### config.mk
export PLATFORM = ihp-sg13g2
export DESIGN_NAME = bkt_lvl_finder
export DESIGN_NICKNAME = d
export VERILOG_FILES = /design/src/rtl/bkt_lvl_finder.sv
export SDC_FILE = /design/constraint.sdc
export NUM_CORES = 1
export LEC_CHECK = 0
export BUFFER_PORTS_ARGS = -buffer_cell sg13g2_buf_2
export CAP_MARGIN = 20
export CELL_PAD_IN_SITES_DETAIL_PLACEMENT = 0
export CELL_PAD_IN_SITES_GLOBAL_PLACEMENT = 1
export CORE_MARGIN = 20
export CORE_UTILIZATION = 51
export CTS_CLUSTER_DIAMETER = 200
export DETAILED_ROUTE_END_ITERATION = 6
export MAX_ROUTING_LAYER = Metal4
export PLACE_DENSITY = 0.95
export REMOVE_ABC_BUFFERS = 1
export SKIP_CTS_REPAIR_TIMING = 1
export SLEW_MARGIN = 20
export SYNTH_ARGS = -nofsm -noshare
export SYNTH_HDL_FRONTEND = slang
export SYNTH_SLANG_ARGS = --single-unit
### constraint.sdc
create_clock -name clk -period 3.8 [get_ports clk]
set_clock_uncertainty 0.15 [all_clocks]
set_input_delay 0.19 -clock clk [delete_from_list [all_inputs] [get_ports clk]]
set_output_delay 0.19 -clock clk [all_outputs]
set_load 0.02 [all_outputs]
### src/rtl/bkt_lvl_finder.sv
// Backtrack-level finder: scans one bin of learnt-literal levels, one cell per cycle,
// and reports the highest level, the second-highest distinct level, the count and an overflow flag.
module bkt_lvl_finder #(
   parameter int unsigned NUM_VARS  = 8,
   parameter int unsigned WIDTH_LVL = 10
) (
   input  logic                          clk,
   input  logic                          rst,
   input  logic                          start_i,
   input  logic [NUM_VARS*WIDTH_LVL-1:0] var_levels_i,
   input  logic [NUM_VARS-1:0]           var_valid_i,
   input  logic [WIDTH_LVL-1:0]          cur_lvl_i,
   output logic                          busy_o,
   output logic                          done_o,
   output logic [WIDTH_LVL-1:0]          max_lvl_o,
   output logic [WIDTH_LVL-1:0]          bkt_lvl_o,
   output logic [7:0]                    lit_cnt_o,
   output logic                          err_o
);

   localparam int unsigned IDX_W = (NUM_VARS > 1) ? $clog2(NUM_VARS) : 1;
   localparam logic [IDX_W-1:0] LAST_IDX = IDX_W'(NUM_VARS - 1);

   typedef enum logic [1:0] {StIdle, StScan, StDone} state_t;

   state_t                        r_state;
   logic [NUM_VARS*WIDTH_LVL-1:0] r_levels;
   logic [NUM_VARS-1:0]           r_valid;
   logic [WIDTH_LVL-1:0]          r_cur;
   logic [IDX_W-1:0]              r_idx;
   logic [WIDTH_LVL-1:0]          r_max;
   logic [WIDTH_LVL-1:0]          r_second;
   logic [7:0]                    r_cnt;
   logic                          r_err;

   logic                          r_busy;
   logic                          r_done;
   logic [WIDTH_LVL-1:0]          r_max_out;
   logic [WIDTH_LVL-1:0]          r_bkt_out;
   logic [7:0]                    r_cnt_out;
   logic                          r_err_out;

   logic [WIDTH_LVL-1:0]          w_lvl;
   logic                          w_vld;
   logic [WIDTH_LVL-1:0]          w_max_nxt;
   logic [WIDTH_LVL-1:0]          w_sec_nxt;
   logic [7:0]                    w_cnt_nxt;
   logic                          w_err_nxt;

   assign w_lvl = r_levels[r_idx*WIDTH_LVL +: WIDTH_LVL];
   assign w_vld = r_valid[r_idx];

   // Second tracks the highest level strictly below max, so duplicates of max never land in it.
   always_comb begin
      w_max_nxt = r_max;
      w_sec_nxt = r_second;
      w_cnt_nxt = r_cnt;
      w_err_nxt = r_err;
      if (w_vld) begin
         if (w_lvl > r_max) begin
            w_sec_nxt = r_max;
            w_max_nxt = w_lvl;
         end else if ((w_lvl < r_max) && (w_lvl > r_second)) begin
            w_sec_nxt = w_lvl;
         end
         if (r_cnt != 8'hFF) begin
            w_cnt_nxt = r_cnt + 8'd1;
         end
         if (w_lvl > r_cur) begin
            w_err_nxt = 1'b1;
         end
      end
   end

   always_ff @(posedge clk or negedge rst) begin
      if (!rst) begin
         r_state   <= StIdle;
         r_levels  <= '0;
         r_valid   <= '0;
         r_cur     <= '0;
         r_idx     <= '0;
         r_max     <= '0;
         r_second  <= '0;
         r_cnt     <= '0;
         r_err     <= 1'b0;
         r_busy    <= 1'b0;
         r_done    <= 1'b0;
         r_max_out <= '0;
         r_bkt_out <= '0;
         r_cnt_out <= '0;
         r_err_out <= 1'b0;
      end else begin
         r_done <= 1'b0;
         unique case (r_state)
            StIdle: begin
               if (start_i) begin
                  r_levels <= var_levels_i;
                  r_valid  <= var_valid_i;
                  r_cur    <= cur_lvl_i;
                  r_idx    <= '0;
                  r_max    <= '0;
                  r_second <= '0;
                  r_cnt    <= '0;
                  r_err    <= 1'b0;
                  r_busy   <= 1'b1;
                  r_state  <= StScan;
               end
            end
            StScan: begin
               r_max    <= w_max_nxt;
               r_second <= w_sec_nxt;
               r_cnt    <= w_cnt_nxt;
               r_err    <= w_err_nxt;
               if (r_idx == LAST_IDX) begin
                  r_state <= StDone;
               end else begin
                  r_idx <= r_idx + 1'b1;
               end
            end
            StDone: begin
               r_done    <= 1'b1;
               r_max_out <= r_max;
               r_bkt_out <= r_second;
               r_cnt_out <= r_cnt;
               r_err_out <= r_err;
               r_busy    <= 1'b0;
               r_state   <= StIdle;
            end
            default: begin
               r_busy  <= 1'b0;
               r_state <= StIdle;
            end
         endcase
      end
   end

   assign busy_o    = r_busy;
   assign done_o    = r_done;
   assign max_lvl_o = r_max_out;
   assign bkt_lvl_o = r_bkt_out;
   assign lit_cnt_o = r_cnt_out;
   assign err_o     = r_err_out;

endmodule

# After elaboration in Yosys (flattened, before gate mapping)
# Cells that the tools add are included.
# op_classes
mul,1
n_bitwise,1
mux,27
add_sub_neg,2
n_reduce_logical,11
eq_ne,12
shifts,1
order_cmp,5
# op_table
op,n
$shiftx A80 B8 Y10,1
$mux W10,6
$pmux W10 S2,2
$gt A10 B10 Y1,3
$mux W8,3
$pmux W8 S2,1
$reduce_and A4 Y1,4
$ne A2 B2 Y1 const B,7
$lt A10 B10 Y1,1
$add A8 B1 Y8 const B,1
$ne A8 B8 Y1 const B,1
$mul A3 B3 Y6 const B,1
$mux W1,6
$mux W3,2
$pmux W3 S2,1
$reduce_and A2 Y1,3
$lt A3 B4 Y1 const B,1
$mux W2,2
$pmux W1 S2,2
$pmux W2 S2,1
$add A3 B1 Y3 const B,1
$bmux W1 S3,1
$eq A3 B3 Y1 const B,1
$ne A3 B3 Y1 const B,1
other kinds (7),7
# word_totals
ff_bits,163
in_bits,101
word_cells,75

# Depth between registers and ports, before layout
# Gate-level depths: netlist of run 1.
# logic_depth
depth_word,8
ltp_mapped,15
mapped_depth_nobuf,10

# Worst setup path after synthesis of run 1
# OpenSTA, ideal clock, no wires.
# synth_path
path_kind,register -> register
start,register r_idx[2]
end,register r_second[9]
synth_period_minus_slack_ns,2.219
stages_incl_launch_ff,16
slack_ns,1.581
setup_time_ns,0.122
arrival_time_ns,1.947
path_cell_list,dfrbpq_1 -> buf_8 -> buf_4 -> mux4_1 -> mux2_1 -> buf_2 -> nand2b_1 -> a221oi_1 -> and4_1 -> o21ai_1 -> o21ai_1 -> buf_4 -> nand2_2 -> nand3_1 -> buf_8 -> mux2_1
# synth_via
elab_chain_len,6
elab_cells_between_ends,15
# synth_lines
element,line_no,text
"start, declared",30,logic [IDX_W-1:0] r_idx;
"start signal, assigned",117,r_idx <= r_idx + 1'b1;
$mul A3 B3 Y6,50,assign w_lvl = r_levels[r_idx*WIDTH_LVL +: WIDTH_LVL];
$shiftx A80 B8 Y10,50,
$gt A10 B10 Y1 (tied with other cells),60,if (w_lvl > r_max) begin
$mux W10 or $logic_and A1 B1 Y1 (tied branches),"60, 63",
$mux W10 or $ne A3 B3 Y1 (tied branches),-,
$pmux W10 S2 or $reduce_and A4 Y1 (tied branches),-,
"end signal, assigned",111,r_second <= w_sec_nxt;
"end, declared",32,logic [WIDTH_LVL-1:0] r_second;
# Several ways; a longest one is shown, not always the timed one. The select of a mux whose other input is x is not followed.
# A chain may end at the register's enable or synchronous reset.

# Worst setup path after layout of run 1
# layout_path
start,register r_idx[2]
end,register r_second[4]
# Same word-level chain as after synthesis.

==> metrics.md, run 1 <==
| Metric | Value |
|---|---|
| CP max-delay cell | `dfrbpq_1` |
| Final max-slew violation count | `0` |
| Count leader, synth | `dfrbpq_1` |
| Crit-path max cell delay | `0.27 ns` |
| Clock power frac | `21.8%` |
| Worst slack at placement | `0.881 ns` |
| Vias in the first global route | `6004` |
| DR WL Metal4 | `959 um` |
| GR Layer Usage Metal3 | `13.4%` |
| Register area share after synthesis | `55.7%` |
| Gpl congestion | `0.706` |
| Sw frac | `27.1%` |
| Final Hold Fails | `0` |
| Most Crowded Layer GR | `Metal2` |
| Port Buffer Count | `131` |
| Initial antenna violation count | `0` |
| CP Cell Sequence | `buf_1, buf_2, mux4_1, mux2_1, buf_1, nand2_1, a221oi_1, and4_1, o21ai_1, o21ai_1, nand2_2, nand3_1, buf_1, mux2_1` |
| Cell Area, Synth | `14300 um^2` |
| Io pins | `132` |
| Clock transition at path regs | `0.03 ns` |
| Synth Register Bits | `163` |
| Gr usage total | `11.9%` |
| Placed Cells | `804` |
| Well tap count | `0` |
| Post-synth top area share | `55.7%` |
| Vias | `6065` |
| TritonCTS Buffers | `49` |
| Pwr dens | `449 nW/um^2` |
| Worst VDD drop | `3.84 mV` |
| Clock sinks | `163` |
| Tcrit/Tclk final | `77.4%` |
| CTS tree | `done` |
| Most used cell, CP | `buf_1` |
| RSZ-0062 raised after global routing | `no` |
| Worst setup EP type | `flip-flop` |
| CTS Root Cell | `buf_8` |
| Post-route cell area | `18700 um^2` |
| Non-filler instance count after layout | `955` |
| Combinational share of power | `34.5%` |
| Least-Margin Pin Slew | `0.654 ns` |
| Synth area leader | `dfrbpq_1` |
| Failing checks | `fanout limit` |
| CP Data Required Time | `3.91 ns` |
| Initial Utilization | `52.7%` |
| CTS Buffer Depth | `3` |
| MaxCap Viol Count | `0` |
| Mapped Cells | `651` |
| Dpl hpwl | `21300 um` |
| Final min period | `2.94 ns` |
| Area growth from synthesis to layout | `30.0%` |
| Total Power | `8.37 mW` |
| Routing usage on Metal4 | `0.135%` |
| Final setup fails | `0` |
| Most used DFF post-synth | `dfrbpq_1` |
| GR Util Metal2 | `21.9%` |
| CP Data Arrival Time | `3.05 ns` |
| Fmax | `340 MHz` |
| Crit path kind | `flip-flop to flip-flop` |
| Setup ws final | `0.858 ns` |
| Placed instance area | `15500 um^2` |
| Site Rows | `43` |
| WL Metal2 | `16900 um` |
| Static leakage | `718 nW` |
| H-tree Lvls | `5` |
| Layout Nets | `1055` |
| Fin util | `68.5%` |
| Largest cells by area after synthesis | `dfrbpq_1 56%, mux2_1 19%, mux4_1 4.3%` |
| Net load switching power | `2.27 mW` |
| First-pass GRT wire length | `42200 um` |
| DR DRC count | `0` |
| Chip height | `208 um` |
| Mean post-synth cell area | `22.0 um^2` |
| Status | `finished with violations` |
| Slew Limit Headroom | `73.9%` |
| WL final | `30300 um` |
| Largest net degree at the start of global routing | `17` |
| Clock latency on the worst-skew pair | `0.37 ns` |
| Overflow after GRT | `0` |
| Sequential share of power | `43.8%` |
| Synth cell types | `31` |
| Die width | `208 um` |
| Drt first pass iters | `6` |
| First DRT Iteration DRCs | `309` |
| Post-route ant nets | `0` |
| Most frequent cells after synthesis | `163 x dfrbpq_1, 152 x mux2_1, 50 x o21ai_1` |
| Max-fanout violation count | `1` |
| P_int | `6.10 mW` |
| CP Launch Type | `flip-flop` |
| CP Max Fanout | `8` |
| Core footprint | `27200 um^2` |
| Ys Warns | `1` |
| Wirelength per Cell | `31.7 um` |
| Via density | `6.35` |
| Die footprint | `43100 um^2` |
| Min-Delay Path Class | `input pin to flip-flop` |
| Metal3 WL | `12400 um` |
| Share of layout cells above drive strength 1 | `19.2%` |
| ANT cells | `0` |
per-stage QoR:
stage	hold slack, ns	setup TNS, ns
6_report	0.0620	0
3_3_place_gp	0.122	0
4_1_cts	-0.174	0
3_5_place_dp	0.125	0
2_1_floorplan	0.117	-220.17
5_1_grt	0.0516	0
worst max-delay path: cells and delay by family (launching register included):
family,cells,cell delay [ns]
AO/OA/AOI/OAI,3,0.39
buffers and inverters,4,0.85
flip-flops,1,0.27
multiplexers,3,0.53
AND/OR/NAND/NOR,4,0.63
logic make-up (layout without fill, tap and decap cells):
| kind of cell | count (synthesis) | in the layout | share of synthesized area, % |
|---|---|---|---|
| AOI/OAI and AO/OA | 81 | 81 | 5.38 |
| xor gates and xnor gates | 20 | 20 | 2.02 |
| buffers and inverters | 74 | 378 | 4.66 |
| DFF | 163 | 163 | 55.7 |
| muxes | 168 | 168 | 23.5 |
| and+or+nand+nor | 145 | 145 | 8.79 |
layout make-up:
type / instances / area (um^2)
Timing Repair Buffer: 299 / 3310
Clock inverter: 3 / 16.3
Sequential cell: 163 / 7990
Fill cell: 1130 / 8580
Multi-Input combinational cell: 414 / 5690
Inverter: 27 / 147
Clock buffer: 49 / 1500
power groups by stage:
stage,registers [mW],clock network (mW),logic [mW]
after floorplan,3.64,0,2.32
after global placement,3.64,0,2.66
after detailed placement,3.67,0,2.76
after CTS,3.65,1.82,2.78
after global routing,3.72,1.91,3.13
final,3.66,1.82,2.88
state kept, by name, summed over array words and instances, names as in the netlist:
name / flops
err_o: 1
lit_cnt_o: 8
r_idx: 3
r_cnt: 8
r_max: 10
r_valid: 8
done_o: 1
r_levels: 80
bkt_lvl_o: 10
r_cur: 10
r_err: 1
r_state: 2
busy_o: 1
r_second: 10
max_lvl_o: 10
layout by cell type (no fill, tap or decap), drive strengths merged, types with 4 or more instances in the layout:
cell type,instances
buf,249
xnor2,14
nand4,8
nor3,6
dlygate4sd3,99
mux4,16
a22oi,4
nor4,6
dfrbpq,163
and2,9
a21o,5
mux2,152
xor2,6
inv,30
nand3,25
nor2b,11
nor2,25
a21oi,20
nand2,38
nand2b,12
o21ai,50
worst paths after layout:
check / startpoint / end / slack [ns] / cells after the start
worst max-delay path: r_idx[2] / r_second[4] / 0.86 / 14
worst min-delay path: start_i / busy_o / 0.06 / 4
worst max register to register: r_idx[2] / r_second[4] / 0.86 / 14
worst min register to register: bkt_lvl_o[7] / bkt_lvl_o[7] / 0.13 / 2
max in group asynchronous: rst / r_levels[73] / 2.24 / 6
min in group asynchronous: rst / max_lvl_o[9] / 0.24 / 2
metal layers:
| metal | up-vias | share of wire [%] |
|---|---|---|
| Metal2 | 2851 | 56 |
| Metal5 | - | 0 |
| Metal4 | 0 | 3.2 |
| Metal3 | 170 | 41 |
| Metal1 | 3044 | - |
Note: power is estimated with default switching activity, not from simulation.
==> inputs of run 2 (changes only) <==
--- a/config.mk
+++ b/config.mk
@@ -10,11 +10,11 @@
 export CELL_PAD_IN_SITES_DETAIL_PLACEMENT = 0
 export CELL_PAD_IN_SITES_GLOBAL_PLACEMENT = 1
 export CORE_MARGIN = 20
-export CORE_UTILIZATION = 51
+export CORE_UTILIZATION = 43
 export CTS_CLUSTER_DIAMETER = 200
 export DETAILED_ROUTE_END_ITERATION = 6
 export MAX_ROUTING_LAYER = Metal4
-export PLACE_DENSITY = 0.95
+export PLACE_DENSITY = 0.89
 export REMOVE_ABC_BUFFERS = 1
 export SKIP_CTS_REPAIR_TIMING = 1
 export SLEW_MARGIN = 20
==> constraint.sdc (replaced) <==
create_clock -name clk -period 2.6 [get_ports clk]
set_clock_uncertainty 0.15 [all_clocks]
set_input_delay 0.13 -clock clk [delete_from_list [all_inputs] [get_ports clk]]
set_output_delay 0.13 -clock clk [all_outputs]
set_load 0.02 [all_outputs]
==> run 2 against run 1 <==
Effect of this change:
- the run still ends with fanout limit unresolved
- cell area rose by 1.2%
- first-iteration DRC count fell by 6.5%
- sequential cell count did not move
- clock-buffer cell count did not move
- non-clock buffer count rose by 19
- sequential share of layout area fell by 0.52 points
- fmax rose by 21%
- routed wire length fell by 1.5%
- global-route usage fell by 1.8 points
- critical path depth fell by 2
- core utilization fell by 10 points
- die area rose by 15%
==> metrics.md, run 2 (synthesized netlist as in run 1, its figures left out) <==
| Metric | Value |
|---|---|
| Status | `finished with violations` |
| Failing checks | `fanout limit` |
| Clock transition at path regs | `0.03 ns` |
| Layout Nets | `1074` |
| Post-route ant nets | `0` |
| Largest net degree at the start of global routing | `17` |
| Vias | `5886` |
| Largest delay share family, worst path | `multiplexers` |
| Gpl congestion | `0.695` |
| ANT cells | `0` |
| Commonest non-fill, non-tap cells in the layout | `163 x dfrbpq_1, 152 x mux2_1, 143 x buf_2` |
| MaxCap Viol Count | `0` |
| Max-fanout violation count | `1` |
| Reg2Reg Launch Point | `r_idx[2]` |
| Area taken by multi-input logic gates | `5690 um^2` |
| CP Max Fanout | `8` |
| RR Endpoint | `r_second[6]` |
| Pwr dens | `651 nW/um^2` |
| Final min period | `2.42 ns` |
| Die width | `223 um` |
| Most used cell, CP | `mux2_1` |
| Clock sinks | `163` |
| Port Buffer Count | `131` |
| Crit-path max cell delay | `0.28 ns` |
| Overflow after GRT | `0` |
| First DRT Iteration DRCs | `289` |
| Gr usage total | `10.1%` |
| Commonest non-fill, non-tap cell in the layout | `dfrbpq_1` |
| Worst setup EP type | `flip-flop` |
| CTS Buffer Depth | `3` |
| Chip height | `223 um` |
| CP Launch Type | `flip-flop` |
| Initial Utilization | `44.3%` |
| Crit path depth | `12` |
| CP max-delay cell | `mux4_1` |
| Well tap count | `0` |
| DR DRC count | `0` |
| Fin util | `58.3%` |
| Initial antenna violation count | `0` |
| Worst VDD drop | `59.4 mV` |
| Wirelength per Cell | `30.6 um` |
| Placed instance area | `15700 um^2` |
| CTS Root Cell | `buf_8` |
| Tcrit/Tclk final | `93.2%` |
| First-pass GRT wire length | `40600 um` |
| Max FFs per register | `80` |
| Post-route cell area | `18900 um^2` |
| Dpl hpwl | `20900 um` |
| Crit path kind | `flip-flop to flip-flop` |
| Min-Delay Path Class | `input pin to flip-flop` |
| Static leakage | `1020 nW` |
| Core footprint | `32400 um^2` |
| Share of layout cells above drive strength 1 | `20.4%` |
| CP startpoint | `r_idx[2]` |
| Area growth from synthesis to layout | `31.6%` |
| TritonCTS Buffers | `49` |
| Biggest register | `r_levels` |
| WL final | `29800 um` |
| Depth of the most critical reg-to-reg path | `12` |
| Io pins | `132` |
| H-tree Lvls | `5` |
| Site Rows | `47` |
| Via density | `6.04` |
| Final max-slew violation count | `0` |
| Drt first pass iters | `4` |
| RSZ-0062 raised after global routing | `no` |
| Final Hold Fails | `0` |
| CP Cell Sequence | `buf_1, mux2_1, mux4_1, and2_1, nor4_1, and4_1, o21ai_1, o21ai_1, buf_2, mux2_1, and2_1, mux2_1` |
| Final setup fails | `0` |
| Clock latency on the worst-skew pair | `0.38 ns` |
| Filler instances | `1554` |
| Slew Limit Headroom | `70.2%` |
| Crit path buffers/inverters | `2` |
| Fmax | `413 MHz` |
| Crit path to | `r_second[6]` |
| Die footprint | `49600 um^2` |
| CP Data Arrival Time | `2.53 ns` |
| Register area | `7990 um^2` |
| Least-Margin Pin Slew | `0.746 ns` |
| CP Data Required Time | `2.70 ns` |
| R2R setup slack | `0.18 ns` |
| Vias in the first global route | `5812` |
| CTS tree | `done` |
[run 2: worst min path at each step]
stage                  from            to  slack (ns)  cells after the start
6_report            start_i        busy_o       0.005                      4
5_1_grt             start_i        busy_o      0.0001                      4
4_1_cts        cur_lvl_i[9]      r_cur[9]       -0.24                      3
3_5_place_dp   max_lvl_o[7]  max_lvl_o[7]        0.13                      2
3_3_place_gp   bkt_lvl_o[8]  bkt_lvl_o[8]        0.12                      2
2_1_floorplan           rst  bkt_lvl_o[0]        0.08                      0
[run 2: power by group]
part	switching (mW)	internal, mW	total [mW]
sequential	0.464	4.87	5.34
clock	0.832	1.83	2.66
combinational	1.96	2.33	4.29
total	3.25	9.03	12.3
[run 2: worst min-delay path: cells and delay by family]
family,cells,cell delay (ns)
simple gates,1,0.18
buf+inv,2,0.12
compound gates,1,0.06
[run 2: routing by layer]
layer   wire, um  vias up  global-route usage (%)
Metal1         -     3089                       -
Metal4       784        0                  0.0447
Metal2     16000     2701                    17.0
Metal5         0        -                       -
Metal3     13100       96                    12.6
[run 2: stage by stage]
stage                     TNS, ns  hold WS (ns)  total power [mW]  setup WS (ns)  std cells
final                           0       0.00515              12.3          0.176        974
after global placement          0         0.124              9.43          0.151        823
after CTS                       0        -0.240              12.2         0.0797        875
after floorplan           -360.56        0.0756              8.71          -3.32        604
after detailed placement        0         0.127              9.52         0.0923        823
after global routing            0      0.000112              12.9         0.0110        974
[run 2: layout make-up]
cell class,instances,area share (%)
clock buffers,49,7.97
repair buffers,318,18.7
flip-flops and latches,163,42.3
multi-input cells,414,30.1
inverters,27,0.778
clock inverters,3,0.0865
